<file path="src/rtl/ahb_arbiter2.sv">
// Two-master AHB bus arbiter.
// Round-robin grant between two masters, parked on DEFAULT_MASTER when idle.
// Fixed-length bursts keep the bus locked to their owner until the last beat.
// An ERROR response ends the burst early.
// HMASTER trails HGRANT by one HREADY cycle, and HMASTERD trails HMASTER by
// one more, so the address and data phases are each steered correctly.
module ahb_arbiter2 #(
  parameter int unsigned DEFAULT_MASTER = 0
) (
  input  logic       HCLK,
  input  logic       HRESET,
  input  logic [1:0] HBUSREQ,
  input  logic [1:0] HTRANS,
  input  logic [2:0] HBURST,
  input  logic       HREADY,
  input  logic       HRESP,
  output logic [1:0] HGRANT,
  output logic       HMASTER,
  output logic       HMASTERD
);

  localparam logic [1:0] TR_IDLE   = 2'd0;
  localparam logic [1:0] TR_BUSY   = 2'd1;
  localparam logic [1:0] TR_NONSEQ = 2'd2;
  localparam logic [1:0] TR_SEQ    = 2'd3;

  localparam logic       DEF_IDX   = (DEFAULT_MASTER != 0);
  localparam logic [1:0] DEF_GRANT = DEF_IDX ? 2'b10 : 2'b01;

  logic [3:0] cnt;        // beats still owed in the current fixed burst
  logic       last;       // previous arbitration winner
  logic [3:0] cnt_nxt;
  logic [3:0] burst_load; // decoded length minus one
  logic       burst_fixed;
  logic       acc_nonseq;
  logic       acc_seq;
  logic       hold;
  logic       win;
  logic       any_req;

  // Decode the burst length and classify the current beat.
  always_comb begin
    burst_fixed = |HBURST[2:1];
    case (HBURST[2:1])
      2'd1:    burst_load = 4'd3;
      2'd2:    burst_load = 4'd7;
      2'd3:    burst_load = 4'd15;
      default: burst_load = 4'd0;
    endcase
    acc_nonseq = HREADY && (HTRANS == TR_NONSEQ);
    acc_seq    = HREADY && (HTRANS == TR_SEQ);
  end

  // Lock the bus while a fixed burst still has beats left.
  // An ERROR response always releases the lock.
  always_comb begin
    hold = !HRESP && ((acc_nonseq && burst_fixed) ||
                      (cnt > 4'd1) ||
                      ((cnt == 4'd1) && !acc_seq));
  end

  // Next beat count. ERROR takes priority over loading a new burst.
  always_comb begin
    cnt_nxt = cnt;
    if (HRESP) begin
      cnt_nxt = 4'd0;
    end else if (HREADY) begin
      case (HTRANS)
        TR_IDLE:   cnt_nxt = 4'd0;
        TR_NONSEQ: cnt_nxt = burst_fixed ? burst_load : 4'd0;
        TR_SEQ:    cnt_nxt = (cnt != 4'd0) ? cnt - 4'd1 : cnt;
        TR_BUSY:   cnt_nxt = cnt;
        default:   cnt_nxt = cnt;
      endcase
    end
  end

  // Pick the next owner: round-robin on contention, or park when no master requests.
  always_comb begin
    any_req = |HBUSREQ;
    case (HBUSREQ)
      2'b11:   win = ~last;
      2'b01:   win = 1'b0;
      2'b10:   win = 1'b1;
      default: win = DEF_IDX;
    endcase
  end

  // Registered grant and owner state.
  // A park grant leaves the round-robin pointer alone.
  always_ff @(posedge HCLK or posedge HRESET) begin
    if (HRESET) begin
      HGRANT   <= DEF_GRANT;
      HMASTER  <= DEF_IDX;
      HMASTERD <= DEF_IDX;
      cnt      <= 4'd0;
      last     <= DEF_IDX;
    end else begin
      cnt <= cnt_nxt;
      if (HREADY) begin
        HMASTER  <= HGRANT[1];
        HMASTERD <= HMASTER;
        if (!hold) begin
          HGRANT <= win ? 2'b10 : 2'b01;
          if (any_req) last <= win;
        end
      end
    end
  end

endmodule
</file>
<file path="config.mk">
export PLATFORM = asap7
export DESIGN_NAME = ahb_arbiter2
export DESIGN_NICKNAME = d
export VERILOG_FILES = /design/src/rtl/ahb_arbiter2.sv
export SDC_FILE = /design/constraint.sdc
export NUM_CORES = 1
export LEC_CHECK = 0
export BUFFER_PORTS_ARGS = -buffer_cell BUFx2_ASAP7_75t_R
export CAP_MARGIN = 15
export CORE_MARGIN = 1.2
export CORE_UTILIZATION = 39
export CORNER = WC
export DETAILED_ROUTE_END_ITERATION = 7
export GPL_TIMING_DRIVEN = 1
export RECOVER_POWER = 25
export SLEW_MARGIN = 40
export SYNTH_ARGS = -nofsm -noshare
export SYNTH_HDL_FRONTEND = slang
export SYNTH_SLANG_ARGS = --single-unit
</file>
<file path="constraint.sdc">
# times in ps, capacitances in fF
create_clock -name HCLK -period 340 [get_ports HCLK]
set_input_delay 51 -clock HCLK [delete_from_list [all_inputs] [get_ports HCLK]]
set_output_delay 51 -clock HCLK [all_outputs]
set_load 10 [all_outputs]
</file>
==> impl_metrics.py, run 1 <==
metrics = {
    "clock_network": {
        "cts_hold_buf": 0,
        "clk_latency_ps": 58,
        "cts_resized": 0,
        "cts_root_buffer": "BUFx2",
        "htreeDepth": 1,
        "cts_sinks": 9,
        "clk_pin_slew_ps": 29,
        "clock_path_buffers": 2,
        "cts_tree": "done",
        "numCtsBuffers": 3,
    },
    "cells_and_area": {
        "antenna_cells": 0,
        "final_nets": 102,
        "layout.cells.non_filler": 122,
        "design_area_um2": 10.8,
        "area_delta_synth_final_pct": 26.4,
        "final_core_util": 0.546,
        "final_layout_size_suffix_gt1_frac": 0.433,
    },
    "global_route": {
        "grt_util_all_layers": 0.0428,
        "grt_max_degree": 10,
        "grt_busiest_layer": "M2",
        "grtUsagem2": 0.0864,
        "grt_pass1_wl_um": 265,
        "use_m3": 0.0748,
        "globalRouteOverflowTotal": 0,
        "m4_usage": 0.0233,
        "grt_pass1_vias": 621,
    },
    "sta": {
        "hold_violations": 0,
        "rsz0062_at_grt": "yes",
        "max_freq_ghz": 2.94,
        "relSlewSlack": 0.609,
        "holdWs_ps": 17.2,
        "worst_slack_ps": -0.557,
        "tightest_slew_ps": 125,
        "finalSetupViolCount": 1,
        "slew_violations": 0,
        "min_period_over_period": 1.00,
        "fin_setup_tns_ps": -0.557,
        "period_minus_slack_ps": 341,
        "finClkSkew_ps": 4.18,
    },
    "die": {
        "io_pins": 15,
        "die_w_um": 7.08,
        "initial_core_util": 0.432,
        "rows": 16,
        "die_h_um": 7.08,
        "dieArea_um2": 50.2,
        "core-area_um2": 19.8,
    },
    "place": {
        "gp_congestion": 0.482,
        "dp_hpwl_um": 118,
        "place_inst": 117,
        "postPlaceCellArea_um2": 10.5,
        "post-place-ws_ps": 0.0880,
        "io_buffers": 13,
    },
    "synth": {
        "yosysMostFrequentCell": "INVx1",
        "yosysWarnings": 1,
        "synth.area.top_cells": "DFFASRHQNx1 40%, INVx1 6.6%, OA21x2 6.0%, OA211x2 5.5%, AO21x1 4.1%",
        "synth_cells": 64,
        "yosysTopAreaCell": "DFFASRHQNx1",
        "netlist.area_leader.share": 0.399,
        "synth.ff_latch_count": 9,
        "syn_area_um2": 8.56,
        "seq_area_frac_synth": 0.399,
        "synth_cell_type_count": 26,
        "async_reset_ff_frac": 1.00,
        "synth_common_cells": "13 x INVx1, 9 x DFFASRHQNx1, 5 x OA21x2",
        "postSynthAreaPerCell_um2": 0.134,
        "synthFlopType": "DFFASRHQNx1",
    },
    "run_status": {
        "violations": "setup timing",
        "outcome": "finished with violations",
    },
    "power": {
        "peakVddDrop_mv": 2.18,
        "leakage_nw": 94.1,
        "power_uw": 78.6,
        "p_per_area_nw_per_um2": 7270,
    },
    "critical_path": {
        "critPathRequiredTime_ps": 394,
        "cp.arrival_ps": 394,
        "crit_fanout": 5,
        "critPathLaunchType": "register",
        "worstSetupPathType": "reg2reg",
        "worstSetupEndpointType": "register",
    },
    "route": {
        "drt-total-wl_um": 152,
        "num_vias": 634,
        "drc_errors": 0,
        "postRouteAntennaNets": 0,
        "routedWlPerCell_um": 1.25,
        "drtIter0Drc": 5,
        "drtPass1Iterations": 2,
        "via_per_inst": 5.20,
    },
    "flow_run": {
        "cap_violations": 0,
    },
    "min_path": {
        "hold_class": "in2async",
    },
}
==> area by class of cell <==
cell class              count  area, µm²
flip-flops and latches      9       3.41
repair buffers             19       1.39
tie cells                   9      0.394
fillers                   103       9.01
multi-input cells          35       3.75
well taps                  32      0.933
clock buffers               4      0.292
inverters                  14      0.656
==> layout by cell type (no fill, tap or decap), drive strengths merged <==
cell and count:
OA211 4, OA22 1, INV 14, AO21 5, OR2 1, NAND2 3
AOI22 1, AND2 2, XNOR2 1, OR3 1, AND3 2, AND4 2
TIEHI 9, BUF 23, NAND3 1, DFFASRHQN 9, OA21 5, AOI21 2
OR4 1, OAI21 1, OAI22 1, AO32 1
==> worst max-delay path, cell delays in order, from the launching register on <==
cell,delay (ps)
DFFASRHQNx1,114
AND3x1,38
AO21x1,37
AO21x2,49
OR3x1,45
OA211x2,53
==> worst paths after layout <==
check	from	endpoint	slack, ps	cells past startpoint
worst min register to register	last$_DFFE_PP0P_	last$_DFFE_PP0P_	89	1
worst min-delay path	HRESET	cnt[2]$_DFFE_PP0P_	17	2
max in group asynchronous	HRESET	HGRANT[0]$_DFFE_PP1P_	254	2
min in group HCLK	HBUSREQ[0]	HGRANT[1]$_DFFE_PP0P_	35	3
worst max register to register	cnt[0]$_DFFE_PP0P_	cnt[2]$_DFFE_PP0P_	-0.6	5
worst max-delay path	cnt[0]$_DFFE_PP0P_	cnt[2]$_DFFE_PP0P_	-0.6	5
==> kinds of logic after synthesis <==
group                     Yosys count  synth area share
AOI/OAI and AO/OA                  21             0.273
DFF                                 9             0.399
buffers and inverters              19             0.158
other                               1           0.00511
xor gates and xnor gates            1            0.0187
and+or+nand+nor                    13             0.147
==> where the power goes <==
part	total [mW]	switching, mW	leakage [nW]	internal [mW]
Clock	0.0180	0.00873	3.77	0.00924
Sequential	0.0279	0.00290	20.9	0.0250
Combinational	0.0327	0.0190	69.5	0.0136
==> registers in the layout, summed over array words and instances, names as in the netlist <==
name and count:
HGRANT 2, HMASTER 1, HMASTERD 1, cnt 4, last 1
==> layer usage <==
layer  vias up  wire [µm]
M7           -          0
M6           0          0
M5           0         11
M4          13         14
M3          31         66
M2         336         60
M1         254          -
==> timing repair <==
action | 4_1_cts | 5_1_grt
pin swaps | 0 | 1
setup buffers | 1 | 0
endpoints found under the setup margin | 1 | 3
Power figures use the tool's default switching activity.
==> inputs of run 2 (changes only) <==
--- a/config.mk
+++ b/config.mk
@@ -5,6 +5,7 @@
 export SDC_FILE = /design/constraint.sdc
 export NUM_CORES = 1
 export LEC_CHECK = 0
+export ABC_AREA = 1
 export BUFFER_PORTS_ARGS = -buffer_cell BUFx2_ASAP7_75t_R
 export CAP_MARGIN = 15
 export CORE_MARGIN = 1.2
==> impl_metrics.py, run 2 <==
metrics = {
    "run_status": {
        "outcome": "completed",
    },
    "power": {
        "p_comb_frac": 0.457,
        "seqPwrFrac": 0.324,
        "peakVddDrop_mv": 3.46,
        "p_switching_uw": 35.6,
        "leakage_nw": 108,
        "internal-power_uw": 46.5,
        "clock_power_share": 0.219,
        "swShare": 0.433,
        "p_per_area_nw_per_um2": 6470,
    },
    "critical_path": {
        "reg2reg_to": "cnt[1]$_DFFE_PP0P_",
        "reg2regPathDepth": 5,
        "critPathLaunchType": "register",
        "crit_fanout": 7,
        "worstSetupPathType": "reg2reg",
        "slowest_delay_ps": 125,
        "critPathCapture": "cnt[1]$_DFFE_PP0P_",
        "slowest_stage": "DFFASRHQNx1",
        "crit_start": "cnt[0]$_DFFE_PP0P_",
        "cp.arrival_ps": 359,
        "r2r_start": "cnt[0]$_DFFE_PP0P_",
        "critPathRequiredTime_ps": 370,
        "worstSetupEndpointType": "register",
        "reg2reg_slack_ps": 11,
        "path_cells": "NAND2x2 > OAI21x1 > AOI21x1 > NOR2x1 > AOI211x1",
    },
    "synth": {
        "synth.area.top_cells": "DFFASRHQNx1 35%, OAI21x1 11%, AOI21x1 8.3%, NOR2x1 8.0%, INVx1 6.7%",
        "synth_common_cells": "15 x INVx1, 9 x DFFASRHQNx1, 9 x NOR2x1, 9 x OAI21x1, 7 x AOI21x1",
        "netlist.area_leader.share": 0.347,
        "postSynthAreaPerCell_um2": 0.129,
        "syn_area_um2": 9.84,
        "synth_cells": 76,
        "async_reset_ff_frac": 1.00,
        "synth_cell_type_count": 19,
        "synth.ff_latch_count": 9,
        "yosysMostFrequentCell": "INVx1",
        "yosysTopAreaCell": "DFFASRHQNx1",
        "synthFlopType": "DFFASRHQNx1",
        "yosysWarnings": 1,
        "seq_area_frac_synth": 0.347,
    },
    "cells_and_area": {
        "register_area_um2": 3.41,
        "area_delta_synth_final_pct": 29.2,
        "final_nets": 118,
        "largest_reg_flops": 4,
        "top_register": "cnt",
        "multiInputGateArea_um2": 5.32,
        "final_layout_size_suffix_gt1_frac": 0.349,
        "layout_common_cells": "23 x BUFx2, 15 x INVx1",
        "final_common_cell": "BUFx2",
        "antenna_cells": 0,
        "design_area_um2": 12.7,
        "fillers": 158,
        "reg.largest.list": "cnt: 4 flops, HGRANT: 2 flops",
    },
    "clock_network": {
        "clock_path_buffers": 2,
        "clk_pin_slew_ps": 29,
        "cts_hold_buf": 0,
        "clk_latency_ps": 57,
        "htreeDepth": 1,
        "cts_root_buffer": "BUFx2",
        "cts_sinks": 9,
        "cts_tree": "done",
        "numCtsBuffers": 3,
    },
    "global_route": {
        "grt_pass1_vias": 642,
        "grt_pass1_wl_um": 270,
        "grt_util_all_layers": 0.0382,
        "globalRouteOverflowTotal": 0,
        "grt_max_degree": 10,
    },
    "die": {
        "initial_core_util": 0.408,
        "dieArea_um2": 55.1,
        "core-area_um2": 24.1,
        "die_h_um": 7.42,
        "rows": 18,
        "io_pins": 15,
        "die_w_um": 7.42,
    },
    "route": {
        "drt-total-wl_um": 165,
        "via_per_inst": 5.12,
        "routedWlPerCell_um": 1.16,
        "postRouteAntennaNets": 0,
        "drtIter0Drc": 0,
        "drtPass1Iterations": 1,
        "drc_errors": 0,
        "num_vias": 727,
    },
    "sta": {
        "tightest_slew_ps": 128,
        "finClkSkew_ps": 3.84,
        "relSlewSlack": 0.599,
        "max_freq_ghz": 3.04,
        "finalSetupViolCount": 0,
        "hold_violations": 0,
        "period_minus_slack_ps": 329,
        "min_period_over_period": 0.969,
        "holdWs_ps": 10.6,
        "slew_violations": 0,
    },
    "min_path": {
        "holdPathStages": 2,
        "worstHoldStart": "HRESP",
        "hold_class": "in2reg",
    },
    "place": {
        "dp_hpwl_um": 133,
        "postPlaceCellArea_um2": 12.0,
        "gp_congestion": 0.453,
        "io_buffers": 13,
    },
    "flow_run": {
        "cap_violations": 0,
    },
}
## run 2: cell count changes after synthesis, sizes merged, moves of 4 or more
cell	before	now
NOR2	0	9
NAND2	3	7
OA211	4	0
OAI21	1	9
AOI21	2	7
## run 2: worst max-delay path: cells and delay by family, from the launching register on
| family | cells | cell delay, ps |
|---|---|---|
| and+or+nand+nor | 2 | 75 |
| DFF | 1 | 125 |
| AOI/OAI and AO/OA | 3 | 100 |
## run 2: logic make-up (layout without fill, tap and decap cells)
logic type / count (synthesis) / after routing / synth area share
xor+xnor: 2 / 2 / 0.0326
other cells: 1 / 9 / 0.00444
flops: 9 / 9 / 0.347
compound gates: 24 / 24 / 0.281
buf+inv: 19 / 41 / 0.108
simple gates: 21 / 21 / 0.227
## run 2: layer usage
| layer | global-route usage | wire [µm] |
|---|---|---|
| M6 | 0 | 0 |
| M2 | 0.0845 | 71 |
| M5 | 0.0267 | 9 |
| M4 | 0.0123 | 9 |
| M7 | 0 | 0 |
| M3 | 0.0654 | 75 |
## run 2: repair_timing
action                                 in CTS  in global routing
resized for setup                           0                  0
endpoints found under the hold margin       0                  0
setup endpoints to repair                   0                  2
setup buffers                               0                  5
## run 2: cell type report
class / instances / share of cell area
Timing Repair Buffer: 20 / 0.116
Tie cell: 9 / 0.0310
Inverter: 17 / 0.0608
Clock buffer: 4 / 0.0229
Multi-Input combinational cell: 47 / 0.419
Tap cell: 36 / 0.0826
Sequential cell: 9 / 0.268
## run 2: per-stage QoR
step                      utilization  setup TNS, ps  setup slack [ps]  total power, mW  std cells
after floorplan                     -              0              12.5           0.0573         84
after global placement          0.499              0              8.16           0.0631        133
after detailed placement        0.499              0              5.62           0.0634        133
after CTS                       0.511              0              6.59           0.0818        137
after global routing            0.527          -4.41             -2.64           0.0858        142
final                           0.527              0              10.6           0.0822        142
## run 2: power by group through the flow
stage / registers (mW) / logic, mW / clock network, mW
floorplan: 0.0268 / 0.0304 / 0
global placement: 0.0271 / 0.0360 / 0
detailed placement: 0.0272 / 0.0362 / 0
CTS: 0.0267 / 0.0363 / 0.0187
global route: 0.0269 / 0.0394 / 0.0195
finish: 0.0266 / 0.0375 / 0.0180
## run 2: how the worst min path moves through the flow
stage          slack (ps)                 end
5_1_grt                 7  cnt[2]$_DFFE_PP0P_
4_1_cts                 8  cnt[2]$_DFFE_PP0P_
2_1_floorplan          40  cnt[2]$_DFFE_PP0P_
6_report               11  cnt[2]$_DFFE_PP0P_
3_3_place_gp           78  cnt[2]$_DFFE_PP0P_
3_5_place_dp           78  cnt[2]$_DFFE_PP0P_
==> inputs of run 3 (changes only) <==
--- a/config.mk
+++ b/config.mk
@@ -13,6 +13,8 @@
 export CORNER = WC
 export DETAILED_ROUTE_END_ITERATION = 7
 export GPL_TIMING_DRIVEN = 1
+export MAX_ROUTING_LAYER = M5
+export PLACE_DENSITY = 0.66
 export RECOVER_POWER = 25
 export SLEW_MARGIN = 40
 export SYNTH_ARGS = -nofsm -noshare
==> impl_metrics.py, run 3 (synthesized netlist as in run 2, its figures left out) <==
metrics = {
    "critical_path": {
        "cp.arrival_ps": 353,
        "critPathRequiredTime_ps": 368,
        "worstSetupEndpointType": "register",
        "slowest_stage": "DFFASRHQNx1",
        "path_cells": "NAND2x2 > BUFx2 > NOR2x1 > XOR2x2 > AOI22x1 > AOI21x1",
        "critPathLaunchType": "register",
        "crit_fanout": 3,
        "slowest_delay_ps": 116,
        "worstSetupPathType": "reg2reg",
    },
    "cells_and_area": {
        "design_area_um2": 12.9,
        "final_common_cell": "BUFx2",
        "largest_reg_flops": 4,
        "antenna_cells": 0,
        "top_register": "cnt",
        "final_layout_size_suffix_gt1_frac": 0.361,
        "final_nets": 120,
        "layout_common_cells": "25 x BUFx2, 15 x INVx1",
        "final_core_util": 0.535,
        "reg.largest.list": "cnt: 4 flops, HGRANT: 2 flops",
        "fillers": 153,
        "area_delta_synth_final_pct": 31.3,
    },
    "run_status": {
        "outcome": "completed",
    },
    "die": {
        "die_h_um": 7.42,
        "io_pins": 15,
        "rows": 18,
        "die_w_um": 7.42,
        "initial_core_util": 0.408,
        "core-area_um2": 24.1,
        "dieArea_um2": 55.1,
    },
    "clock_network": {
        "clock_path_buffers": 2,
        "cts_sinks": 9,
        "clk_pin_slew_ps": 27,
        "cts_root_buffer": "BUFx2",
        "clk_latency_ps": 57,
        "cts_tree": "done",
        "cts_hold_buf": 0,
        "cts_resized": 0,
        "numCtsBuffers": 3,
        "htreeDepth": 1,
        "cts_setup_buffers": 0,
    },
    "sta": {
        "finalSetupViolCount": 0,
        "fin_setup_tns_ps": 0,
        "period_minus_slack_ps": 326,
        "min_period_over_period": 0.957,
        "hold_violations": 0,
        "rsz0062_at_grt": "no",
        "max_freq_ghz": 3.07,
        "relSlewSlack": 0.619,
        "slew_violations": 0,
        "tightest_slew_ps": 122,
        "finClkSkew_ps": 4.07,
    },
    "power": {
        "p_switching_uw": 35.0,
        "internal-power_uw": 47.1,
        "clock_power_share": 0.211,
        "p_per_area_nw_per_um2": 6360,
        "peakVddDrop_mv": 2.24,
        "p_comb_frac": 0.472,
        "seqPwrFrac": 0.317,
        "leakage_nw": 112,
        "swShare": 0.426,
    },
    "route": {
        "drtIter0Drc": 7,
        "drc_errors": 0,
        "routedWlPerCell_um": 1.08,
        "num_vias": 672,
        "postRouteAntennaNets": 0,
        "via_per_inst": 4.67,
        "drtPass1Iterations": 2,
        "drt-total-wl_um": 156,
    },
    "global_route": {
        "grt_pass1_wl_um": 290,
        "grt_pass1_vias": 716,
        "grt_max_degree": 10,
        "globalRouteOverflowTotal": 0,
        "grt_util_all_layers": 0.0514,
    },
    "place": {
        "dp_hpwl_um": 138,
        "postPlaceCellArea_um2": 12.4,
        "gp_congestion": 0.454,
        "io_buffers": 13,
    },
    "flow_run": {
        "cap_violations": 0,
    },
    "min_path": {
        "hold_class": "in2reg",
    },
}
## run 3: power by group through the flow
stage / clock, mW / sequential, mW / combinational, mW
3_5_place_dp: 0 / 0.0265 / 0.0383
3_3_place_gp: 0 / 0.0265 / 0.0379
5_1_grt: 0.0186 / 0.0264 / 0.0411
4_1_cts: 0.0178 / 0.0261 / 0.0383
2_1_floorplan: 0 / 0.0268 / 0.0304
6_report: 0.0173 / 0.0261 / 0.0388
## run 3: layer usage
layer	track usage	routed length (µm)	share of wire	vias up
M1	-	-	-	291
M5	0.0163	10	0.064	0
M6	-	0	0	0
M3	0.0771	75	0.48	21
M2	0.0798	62	0.40	348
M4	0.0203	7	0.045	12
M7	-	0	0	-
## run 3: layout make-up
class,instances,area (µm²),area share
multi-input cells,47,5.32,0.412
flip-flops and latches,9,3.41,0.264
repair buffers,22,1.68,0.130
well taps,36,1.05,0.0813
inverters,17,0.773,0.0598
tie cells,9,0.394,0.0305
clock buffers,4,0.292,0.0226
## run 3: stage by stage
step	hold WS, ps	power [mW]	setup WS (ps)	std cells
after floorplan	39.9	0.0573	12.5	84
after global placement	77.2	0.0644	13.8	138
after detailed placement	78.1	0.0648	9.59	138
after CTS	11.5	0.0823	10.7	142
after global routing	11.4	0.0861	2.79	144
final	12.6	0.0822	14.5	144
## run 3: path summary, 6_finish.rpt
path / startpoint / end / slack [ps] / cells past startpoint
max: cnt[0]$_DFFE_PP0P_ / cnt[3]$_DFFE_PP0P_ / 14 / 6
min: HRESP / cnt[2]$_DFFE_PP0P_ / 13 / 2
max reg2reg: cnt[0]$_DFFE_PP0P_ / cnt[3]$_DFFE_PP0P_ / 14 / 6
min reg2reg: last$_DFFE_PP0P_ / last$_DFFE_PP0P_ / 81 / 1
max in group asynchronous: HRESET / HGRANT[0]$_DFFE_PP1P_ / 255 / 2
min in group asynchronous: HRESET / cnt[2]$_DFFE_PP0P_ / 18 / 2
## run 3: critical path: cells and delay by family, from the launching register on
kind / cells / cell delay [ps]
compound gates: 2 / 38
xor+xnor: 1 / 52
buf+inv: 1 / 36
flops: 1 / 116
simple gates: 2 / 54
